### src/rtl/mux_alloc_pkg.sv
// Shared definitions for the packet-lock mux allocator.
// Holds the flit type codes, the select width (`PORT+1 bits) and the
// allocator FSM state encoding, plus small flit classification helpers.
// No ports (package).
`ifndef MUX_ALLOC_DEFS_SV
`define MUX_ALLOC_DEFS_SV
`define TYPE_NONE 2'b00
`define TYPE_HEAD 2'b01
`define TYPE_DATA 2'b10
`define TYPE_TAIL 2'b11
`define PORT 1
`endif

package mux_alloc_pkg;

  // State codes equal the select pattern of the locked port.
  typedef enum logic [1:0] {
    IDLE  = 2'b00,
    LOCK0 = 2'b01,
    LOCK1 = 2'b10
  } state_e;

  function automatic logic is_head(input logic [1:0] t);
    return t == `TYPE_HEAD;
  endfunction

  function automatic logic is_tail(input logic [1:0] t);
    return t == `TYPE_TAIL;
  endfunction

endpackage

### src/rtl/mux_alloc_rr_arb2.sv
// Two-request round-robin arbiter with its pointer register.
// Ports:
//   clk    - clock, rising edge
//   rst_   - asynchronous active-low reset (pointer favours request 0)
//   req_i  - request vector, bit k = requester k
//   gnt_o  - one-hot grant (combinational), all-zero when no request
// Every grant issued is taken the same edge, so the pointer moves to favour
// the requester that did not win.
module rr_arb2 (
  input  logic       clk,
  input  logic       rst_,
  input  logic [1:0] req_i,
  output logic [1:0] gnt_o
);

  logic ptr_q;   // 0: favour request 0, 1: favour request 1
  logic ptr_d;

  always_comb begin
    gnt_o = 2'b00;
    case (req_i)
      2'b01:   gnt_o = 2'b01;
      2'b10:   gnt_o = 2'b10;
      2'b11:   gnt_o = ptr_q ? 2'b10 : 2'b01;
      default: gnt_o = 2'b00;
    endcase
  end

  // Winner 0 -> favour 1 next; winner 1 -> favour 0 next.
  always_comb begin
    ptr_d = ptr_q;
    if (gnt_o != 2'b00) ptr_d = gnt_o[0];
  end

  always_ff @(posedge clk or negedge rst_) begin
    if (!rst_) ptr_q <= 1'b0;
    else       ptr_q <= ptr_d;
  end

endmodule

### src/rtl/mux_alloc.sv
// Packet-lock mux allocator for two input ports sharing one output.
// A head flit requests the output; the granted port keeps the lock until
// its tail handshakes, then the lock passes directly to a waiting head on
// the other port or returns to idle.
// Ports:
//   clk, rst_            - clock / asynchronous active-low reset
//   ivalid_k, itype_k    - flit presented by port k and its type code
//   oready               - downstream accepts a flit this cycle
//   iready_k             - port k flit consumed this cycle
//   sel                  - one-hot mux select (01 port0, 10 port1, 0 none)
//   busy                 - a packet lock is held
//   pkt_cnt_0/1          - saturating granted-packet counters, present only
//                          when ALLOC_STATS_EN is defined
module mux_alloc
  import mux_alloc_pkg::*;
#(
  parameter int ALLOC_PORTS = 2
) (
  input  logic           clk,
  input  logic           rst_,
  input  logic           ivalid_0,
  input  logic [1:0]     itype_0,
  input  logic           ivalid_1,
  input  logic [1:0]     itype_1,
  input  logic           oready,
  output logic           iready_0,
  output logic           iready_1,
  output logic [`PORT:0] sel,
  output logic           busy
`ifdef ALLOC_STATS_EN
  ,
  output logic [15:0]    pkt_cnt_0,
  output logic [15:0]    pkt_cnt_1
`endif
);

  state_e                 state_q;
  logic [`PORT:0]         sel_q;
  logic                   busy_q;
  logic [ALLOC_PORTS-1:0] head;
  logic [ALLOC_PORTS-1:0] req;
  logic [ALLOC_PORTS-1:0] gnt;
  logic                   tail_hs;

  assign head = {ivalid_1 && is_head(itype_1), ivalid_0 && is_head(itype_0)};

  // Only the locked port is ever consumed; heads are consumed inside LOCKk.
  assign iready_0 = (state_q == LOCK0) && ivalid_0 && oready;
  assign iready_1 = (state_q == LOCK1) && ivalid_1 && oready;
  assign tail_hs  = (iready_0 && is_tail(itype_0)) ||
                    (iready_1 && is_tail(itype_1));

  // While locked, only the other port may request, and only on the tail
  // handshake; a head on the locked port is plain payload.
  always_comb begin
    req = '0;
    case (state_q)
      IDLE:    req = head;
      LOCK0:   if (tail_hs) req = {head[1], 1'b0};
      LOCK1:   if (tail_hs) req = {1'b0, head[0]};
      default: req = '0;
    endcase
  end

  rr_arb2 u_arb (
    .clk   (clk),
    .rst_  (rst_),
    .req_i (req),
    .gnt_o (gnt)
  );

  always_ff @(posedge clk or negedge rst_) begin
    if (!rst_) begin
      state_q <= IDLE;
      sel_q   <= 2'b00;
      busy_q  <= 1'b0;
    end else if (gnt[0]) begin
      state_q <= LOCK0;
      sel_q   <= 2'b01;
      busy_q  <= 1'b1;
    end else if (gnt[1]) begin
      state_q <= LOCK1;
      sel_q   <= 2'b10;
      busy_q  <= 1'b1;
    end else if (tail_hs) begin
      state_q <= IDLE;
      sel_q   <= 2'b00;
      busy_q  <= 1'b0;
    end
  end

  assign sel  = sel_q;
  assign busy = busy_q;

`ifdef ALLOC_STATS_EN
  logic [15:0] cnt0_q;
  logic [15:0] cnt1_q;

  always_ff @(posedge clk or negedge rst_) begin
    if (!rst_) begin
      cnt0_q <= 16'h0000;
      cnt1_q <= 16'h0000;
    end else begin
      if (gnt[0] && (cnt0_q != 16'hFFFF)) cnt0_q <= cnt0_q + 16'd1;
      if (gnt[1] && (cnt1_q != 16'hFFFF)) cnt1_q <= cnt1_q + 16'd1;
    end
  end

  assign pkt_cnt_0 = cnt0_q;
  assign pkt_cnt_1 = cnt1_q;
`endif

endmodule
### config.mk
export PLATFORM = ihp-sg13g2
export DESIGN_NAME = mux_alloc
export DESIGN_NICKNAME = d
export VERILOG_FILES = /design/src/rtl/mux_alloc_pkg.sv /design/src/rtl/mux_alloc_rr_arb2.sv /design/src/rtl/mux_alloc.sv
export SDC_FILE = /design/constraint.sdc
export NUM_CORES = 1
export LEC_CHECK = 0
export BUFFER_PORTS_ARGS = -buffer_cell sg13g2_buf_2
export CAP_MARGIN = 20
export CORE_AREA = 20 20 83 86
export CTS_BUF_LIST = sg13g2_buf_8
export DETAILED_ROUTE_END_ITERATION = 8
export DIE_AREA = 0 0 103 106
export SYNTH_ARGS = -nofsm -noshare
export SYNTH_HDL_FRONTEND = slang
export SYNTH_SLANG_ARGS = --single-unit
### constraint.sdc
create_clock -name clk -period 1.05 [get_ports clk]
set_input_delay 0.21 -clock clk [delete_from_list [all_inputs] [get_ports clk]]
set_output_delay 0.21 -clock clk [all_outputs]
set_load 0.01 [all_outputs]
After elaboration in Yosys (flattened, before gate mapping) --
Index checks and enable logic that the tools add are counted.
Storage, ports and cells: register bits after elaboration 4, output and inout bits 5, memory bits (read-only) 0, bits in latches 0, memories 0, RAM bits 0
Cells by class: multiply operators 0, equality and inequality tests 9, bitwise operators 0, $add $sub $neg 0, div/mod/pow operators 0, $lt $le $gt $ge 0, mux-type cells 11, shifts and indexed selects 0, reductions and logical operators 12
Operators with widths (number):
- one-hot mux 2 bit (3 select lines) | 2
- == test 2 bit (second input constant) | 5
- two-way mux 2 bit | 5
- == test 2 x 1 -> 1 bit (second input constant) | 4
- logical AND 1 bit | 8
- two-way mux 1 bit | 4
- nonzero test 3 bit | 1
- zero test 2 bit | 1
- nonzero test 2 bit | 1
- logical OR 1 bit | 1

Logic depth before layout (Yosys ltp) --
Gate-level depths: netlist of run 1.
depth in word-level cells 11, mapped depth 4, mapped depth without buffers 4

By module --
From an unflattened synthesis of run 1, not the netlist that was laid out.
Second synthesis, totals: cell total of the unflattened synthesis 38, area total of the unflattened synthesis 517.1 µm²
Modules (own cells, without submodules):
- mux_alloc | cells an instance 31, area an instance 419.1 µm², times used 1
- rr_arb2 | cells an instance 7, area an instance 98.0 µm², times used 1

Least setup slack after synthesis of run 1 --
OpenSTA, ideal clock, no wires.
path kind flip-flop to flip-flop, start point register sel[1] (netlist name), end point register busy_q, in the netlist busy, slack 199 ps, cell stages (with the launch flop) 5, data arrival time 725 ps, required time 924 ps, clock period less this slack 851 ps, path buffers 0, library setup time 126 ps, cells stage by stage dfrbpq_1 nor2b_2 nand4_1 and3_1 o21ai_1
RTL lines:
- to (signal assigned) | line mux_alloc.sv:76 | busy_q <= 1'b0;
- to (signal assigned) | line mux_alloc.sv:80 | busy_q <= 1'b1;
- to (signal assigned) | line mux_alloc.sv:84 | busy_q <= 1'b1;
- to (decl) | line mux_alloc.sv:39 | logic busy_q;

==> metrics.md, run 1 <==
| Metric | Value |
|---|---|
| Xor-xnor portion of the synthesized cell area | `0` |
| Final count of negative-setup-slack endpoints | `0` |
| Combinational family with the most area after synthesis | `simple AND/OR/NAND/NOR gates` |
| First-pass detailed-route iteration total | `4` |
| Cell family with the largest share of critical-path delay | `simple AND/OR/NAND/NOR gates` |
| Inserted Clock Buffers | `3` |
| Netlist area before placement | `486.3 µm²` |
| Yosys warning count | `1` |
| Buffer cell driving the clock tree root | `sg13g2_buf_8` |
| Number of remaining DRC errors | `0` |
| Slowest cell on the critical path | `sg13g2_nand4_1` |
| Crit-path cells | `nor2b_2, nand4_1, and3_1, o21ai_1` |
| Clock tree sinks | `4` |
| Register Area | `196.0 µm²` |
| NumNets Final | `between 60 and 70` |
| Result of the run | `complete, no violations` |
| Seq/Total Area, Yosys | `0.4030` |
| Layout fillers | `277` |
| Synth cell types | `16` |
| Multi-input gate area in the final layout | `274.0 µm²` |
| Mux cell area share after synthesis | `0` |
| Pins over their slew limit | `0` |
| Compound-Gate Fraction of Synth Area | `0.1082` |
| Cell Int Power | `between 500 and 600 µW` |
| Fraction of layout cells with a size suffix above 1 | `0.3600` |
| Layout-stage area growth over the synthesis result | `38.81%` |
| Tightest slew margin relative to the limit | `0.9053` |
| Portion of total power attributed to the clock network | `0.352` |
| Peak fanout along the critical path | `5` |
| Seq pwr share | `0.401` |
| Buffers inserted during post-CTS setup optimization | `0` |
| Setup repair after global routing missed its margin | `false` |
| Synth area leaders | `sg13g2_dfrbpq_1, sg13g2_and3_1, sg13g2_nand3_1, sg13g2_nand2_1, sg13g2_a21o_1` |
| Top cells by instance count after synthesis | `sg13g2_dfrbpq_1, sg13g2_nand2_1, sg13g2_nand3_1, sg13g2_and3_1, sg13g2_inv_1` |
| Nature of the critical path startpoint | `flip-flop` |
| Clock insertion delay at the later pin of the skew report | `0.12 ns` |
| Detailed-route wire length per cell | `25.32 µm` |
| Via count | `296` |
| Slew at the pin with the worst max-slew slack | `0.2375 ns` |
| Number of vias per cell | `5.920` |
| Simple-gate share of the synthesized area | `0.4552` |
| DPL Wire Length | `approximately 1100 µm` |
| Power density over the cells | `1134 nW/µm²` |
| Total leakage power | `0.1975 µW` |
| Mapped Nets | `43` |
| Count of instances resized after the clock tree is built | `0` |
| Avg Cell Area, Syn | `approximately 14 µm²` |
| Ratio of final minimum period to clock period | `0.8696` |
| Main flop type after synthesis | `sg13g2_dfrbpq_1` |
| Final-report hold violation count | `0` |
| Antenna-violating nets left | `0` |
| Port Buffers | `13` |
| Critical path capture point type | `flip-flop` |
| Endpoint arrival time on the critical path | `around 0.9 ns` |
| Routed WL | `1266 µm` |
| Number of top-level pins | `14` |
| Combinational share of power | `0.248` |
| CP max stage delay | `approximately 0.24 ns` |
| CORE AREA | `about 3800 µm²` |
| Maximum level of the CTS H-tree | `1` |
| Vias in the first global route | `about 290` |
| Clk buf depth | `2` |
| Initial antenna violation count | `0` |
| Top cell type by total area after synthesis | `sg13g2_dfrbpq_1` |
| Largest net degree at the start of global routing | `6` |
| Std-Cell Rows | `16` |
| Post-route total power | `765.1 µW` |
| Number of DRC markers after the initial detailed-route iteration | `39` |
| Switching portion of total power | `0.2395` |
| Antenna Cells | `0` |
| Classification of the worst-slack hold path | `flip-flop to flip-flop` |
| Clock tree from TritonCTS | `done` |
| Count of inserted tapcells | `0` |
| Maximum frequency from static timing analysis | `1095 MHz` |
| Area enclosed by the die boundary | `between 10000 and 15000 µm²` |
| Worst clock skew | `0.001668 ns` |
| Post-route setup TNS | `0 ns` |
| Overall Global Routing Usage | `0.01850` |
| Max-capacitance violation count | `0` |
| GP Congestion | `0.5284` |
| Overflow left after global routing | `0` |
| Hold bufs inserted after CTS | `0` |
| Initial Utilization | `0.1288` |
| Overall die height | `106 µm` |
| Proportion of netlist area held by the largest area contributor | `0.4030` |
| Synthesized netlist cell count | `34` |
| Synthesized flop and latch total | `4` |
| Net switching component of the power | `183.2 µW` |
| First-pass GRT wire length | `1929 µm` |
| VDD IR max | `7.282 mV` |
| Category of the critical setup timing path | `flip-flop to flip-flop` |
| Clock transition at the registers of the reported paths | `0.02 ns` |
| Die X | `103 µm` |
| Data required time at the worst endpoint | `1.04 ns` |
| Pins over their fanout limit | `0` |
| Final worst path period need | `0.9131 ns` |
| Sum of buffers and inverters on the critical path | `0` |
==> final cells by class <==
| cell class | instances | share of cell area |
|---|---|---|
| multi-input cells | 27 | 0.4059 |
| flip-flops and latches | 4 | 0.2903 |
| repair buffers | 13 | 0.1747 |
| clock buffers | 3 | 0.1048 |
| inverters | 3 | 0.02419 |
==> layout by cell type, fill, tap and decap left out, drive strengths merged <==
master,count
buf,16
nand3,4
nand2,4
dfrbpq,4
and3,3
inv,3
nand3b,2
and2,2
nand4,2
a21o,2
o21ai,2
or2,2
nor2b,1
nor2,1
or3,1
a21oi,1
==> layer usage <==
metal	GRT usage	wire, µm	vias to the layer above	part of all wire
Metal3	0.02567	526	10	0.42
Metal1	-	-	155	-
Metal5	0	0	-	0
Metal2	0.05241	705	131	0.56
Metal4	0	34	0	0.027
==> worst paths after layout <==
kind                             start     end  slack [ns]  depth (start not counted)
worst max-delay path            sel[1]    busy        0.14                          4
worst min-delay path              busy    busy        0.28                          2
worst max register to register  sel[1]    busy        0.14                          4
worst min register to register    busy    busy        0.28                          2
max in group asynchronous         rst_    busy        0.73                          1
min in group asynchronous         rst_  sel[0]        0.30                          1
==> power by group through the flow <==
stage	clock network (µW)	registers, µW	logic, µW
floorplan	0	313	99.7
global placement	0	308	189
detailed placement	0	311	191
CTS	270	308	193
global route	280	314	207
finish	269	307	189
==> tightest hold or removal path: stages (launching register included) <==
cell and delay (ns):
sg13g2_dfrbpq_1 0.17, sg13g2_nand3_1 0.04, sg13g2_o21ai_1 0.04
==> logic make-up (layout without fill, tap and decap cells) <==
logic type             count (synthesis)  in the layout
flip-flops                             4              4
AO/OA/AOI/OAI                          5              5
buffers and inverters                  3             19
AND/OR/NAND/NOR                       22             22
==> state kept, by name, indices dropped and copies added, names as in the netlist <==
| register | count |
|---|---|
| busy | 1 |
| u_arb.ptr_q | 1 |
| sel | 2 |
==> stage by stage <==
| step | cell area, µm² | std cells | setup slack, ns | util | hold WS (ns) |
|---|---|---|---|---|---|
| 2_1_floorplan | 486.3 | 34 | 0.1993 | - | 0.2918 |
| 3_3_place_gp | 604.2 | 47 | 0.1471 | 0.1601 | 0.2843 |
| 3_5_place_dp | 604.2 | 47 | 0.1158 | 0.1601 | 0.2815 |
| 4_1_cts | 675.0 | 50 | 0.1321 | 0.1788 | 0.2866 |
| 5_1_grt | 675.0 | 50 | 0.05419 | 0.1788 | 0.2974 |
| 6_report | 675.0 | 50 | 0.1369 | 0.1788 | 0.2808 |
No activity file was read; power rests on OpenSTA's default activity.
==> run 2: changes to the inputs <==
ABC_AREA = 1   (was default)
==> run 2 against run 1 <==
Compared with the run above:
- global-route usage is 0.34 points lower
- sequential power rose by 12%
- first-iteration DRC count shrank 74%
- critical path depth grew 4
- count of clock-buffer cells in the layout stayed put
- final cell count is 8.0% higher
- largest power group unchanged
- critical path type unchanged
- largest cell class unchanged
- routed wire length shrank 19%
- total power grew 4.7%
- non-clock buffer count unchanged
- utilization unchanged
- final area is the same
==> metrics.md, run 2 <==
| Metric | Value |
|---|---|
| DPL Wire Length | `928 µm` |
| Total leakage power | `0.1955 µW` |
| Number of top-level pins | `14` |
| Initial Utilization | `0.1288` |
| Power density over the cells | `about 1200 nW/µm²` |
| Seq pwr share | `0.428` |
| Area enclosed by the die boundary | `between 10000 and 15000 µm²` |
| Buffers inserted during post-CTS setup optimization | `0` |
| Main flop type after synthesis | `sg13g2_dfrbpq_1` |
| Seq/Total Area, Yosys | `0.4030` |
| Setup repair after global routing missed its margin | `false` |
| Clk buf depth | `2` |
| Antenna-violating nets left | `0` |
| Endpoint arrival time on the critical path | `0.87 ns` |
| Max FFs per register | `2` |
| Synth cell types | `12` |
| NumNets Final | `65` |
| VDD IR max | `0.6160 mV` |
| Most repeated cell in the gate-level netlist after synthesis | `sg13g2_nand2_1` |
| Pre-CTS setup slack | `between 0.1 and 0.15 ns` |
| Largest net degree at the start of global routing | `5` |
| Clock tree sinks | `4` |
| First-pass detailed-route iteration total | `2` |
| Antenna Cells | `0` |
| Synthesized netlist cell count | `38` |
| Mapped Nets | `47` |
| Result of the run | `complete, no violations` |
| Highest-count cells in the layout ignoring fill and taps | `sg13g2_buf_2, sg13g2_nand2_1, sg13g2_nand3_1, sg13g2_nand2_2, sg13g2_dfrbpq_1` |
| Proportion of netlist area held by the largest area contributor | `0.4030` |
| Hold bufs inserted after CTS | `0` |
| Tightest slew margin relative to the limit | `0.9241` |
| Classification of the worst-slack hold path | `input pin to asynchronous set/reset pin` |
| Slew at the pin with the worst max-slew slack | `0.1903 ns` |
| Worst clock skew | `about 0.00059 ns` |
| Post-route setup TNS | `0 ns` |
| Ratio of final minimum period to clock period | `0.8358` |
| First-pass GRT wire length | `1656 µm` |
| Number of vias per cell | `4.815` |
| Post-route worst setup slack | `0.1724 ns` |
| Combinational share of power | `0.246` |
| Overall die height | `106 µm` |
| Clock tree from TritonCTS | `done` |
| Clock insertion delay at the later pin of the skew report | `0.12 ns` |
| Leading cell type in the layout, fill and taps excluded | `sg13g2_buf_2` |
| Vias in the first global route | `274` |
| Maximum level of the CTS H-tree | `1` |
| Pins over their slew limit | `0` |
| Category of the critical setup timing path | `flip-flop to flip-flop` |
| Top cells by instance count after synthesis | `sg13g2_nand2_1, sg13g2_nand3_1, sg13g2_dfrbpq_1, sg13g2_nand2_2` |
| Switching portion of total power | `0.2450` |
| Final count of negative-setup-slack endpoints | `0` |
| Routed WL | `~1000 µm` |
| Count of inserted tapcells | `0` |
| Net switching component of the power | `196.3 µW` |
| Inserted Clock Buffers | `3` |
| Via count | `260` |
| Number of remaining DRC errors | `0` |
| Initial antenna violation count | `0` |
| Nature of the critical path startpoint | `flip-flop` |
| Die X | `103 µm` |
| Count of instances resized after the clock tree is built | `0` |
| Synthesized flop and latch total | `4` |
| Peak fanout along the critical path | `4` |
| Register-to-Register Setup Slack | `0.17 ns` |
| Layout-stage area growth over the synthesis result | `38.81%` |
| Critical path capture point type | `flip-flop` |
| Synth area leaders | `sg13g2_dfrbpq_1, sg13g2_nand2_1, sg13g2_nand3_1, sg13g2_nand2_2, sg13g2_nor2_2` |
| Max-capacitance violation count | `0` |
| Number of DRC markers after the initial detailed-route iteration | `10` |
| CORE AREA | `3774 µm²` |
| Clock transition at the registers of the reported paths | `approximately 0.02 ns` |
| Yosys warning count | `1` |
| Overall Global Routing Usage | `0.01512` |
| Cell Int Power | `~600 µW` |
| GP Congestion | `~0.47` |
| Final-report hold violation count | `0` |
| Detailed-route wire length per cell | `19.09 µm` |
| Pins over their fanout limit | `0` |
| Top cell type by total area after synthesis | `sg13g2_dfrbpq_1` |
| Data required time at the worst endpoint | `around 1.1 ns` |
| Fraction of layout cells with a size suffix above 1 | `0.4815` |
| Portion of total power attributed to the clock network | `0.326` |
| Overflow left after global routing | `0` |
| Port Buffers | `13` |
| Maximum frequency from static timing analysis | `1139 MHz` |
| Std-Cell Rows | `16` |
| Buffer cell driving the clock tree root | `sg13g2_buf_8` |
| Netlist area before placement | `just under 500 µm²` |
| Final worst path period need | `0.8776 ns` |
| Avg Cell Area, Syn | `between 10 and 15 µm²` |
run 2: cell types whose count changed after synthesis, sizes merged, moves of 2 or more:
cell	delta
nand2	+12
and3	-3
nor2	+3
a21o	-2
and2	-2
inv	+2
nand2b	+2
nand3b	-2
nand4	-2
or2	-2
run 2: through the flow:
step / instances / utilization / hold slack [ns] / cell area, µm² / total power, µW
6_report: 54 / 0.1788 / 0.2883 / 675.0 / 801.4
5_1_grt: 54 / 0.1788 / 0.2880 / 675.0 / 855.1
4_1_cts: 54 / 0.1788 / 0.2873 / 675.0 / 814.2
3_5_place_dp: 51 / 0.1601 / 0.2936 / 604.2 / 548.4
3_3_place_gp: 51 / 0.1601 / 0.2959 / 604.2 / 546.7
2_1_floorplan: 38 / - / 0.2742 / 486.3 / 463.4
run 2: cell families after synthesis:
logic type | count (synthesis) | synth area share
buf+inv | 5 | 0.07463
compound gates | 2 | 0.03731
simple gates | 27 | 0.4851
flops | 4 | 0.4030
run 2: worst paths after layout:
check | end | start | cells past startpoint
max | sel[0] | sel[0] | 8
min | u_arb.ptr_q | rst_ | 1
max reg2reg | sel[0] | sel[0] | 8
min reg2reg | busy | busy | 2
max in group asynchronous | sel[1] | rst_ | 1
min in group clk | busy | busy | 2
run 2: critical path, cell delays in order (launching register included):
cell,delay [ns]
sg13g2_dfrbpq_1,0.22
sg13g2_inv_2,0.05
sg13g2_nand2_2,0.03
sg13g2_nor2_2,0.04
sg13g2_nand2b_2,0.03
sg13g2_nand3_1,0.11
sg13g2_o21ai_1,0.12
sg13g2_nand3_1,0.11
sg13g2_nand2_1,0.05
run 2: layout make-up:
| type | count | area, µm² |
|---|---|---|
| repair buffers | 13 | 117.9 |
| fillers | 281 | 3099 |
| clock buffers | 3 | 70.76 |
| inverters | 5 | 36.29 |
| multi-input cells | 29 | 254.0 |
| flip-flops and latches | 4 | 196.0 |
run 2: metal layers:
| layer | wire length [µm] | global-route usage | up-vias |
|---|---|---|---|
| Metal3 | 347 | 0.01712 | 0 |
| Metal1 | - | - | 154 |
| Metal4 | 0 | 0 | 0 |
| Metal2 | 683 | 0.04828 | 106 |
| Metal5 | 0 | 0 | - |
run 2: power groups by stage:
| stage | Clock (µW) | Sequential (µW) | Combinational, µW |
|---|---|---|---|
| 3_3_place_gp | 0 | 346 | 201 |
| 5_1_grt | 276 | 354 | 225 |
| 2_1_floorplan | 0 | 348 | 116 |
| 3_5_place_dp | 0 | 347 | 202 |
| 6_report | 261 | 343 | 197 |
| 4_1_cts | 266 | 347 | 201 |
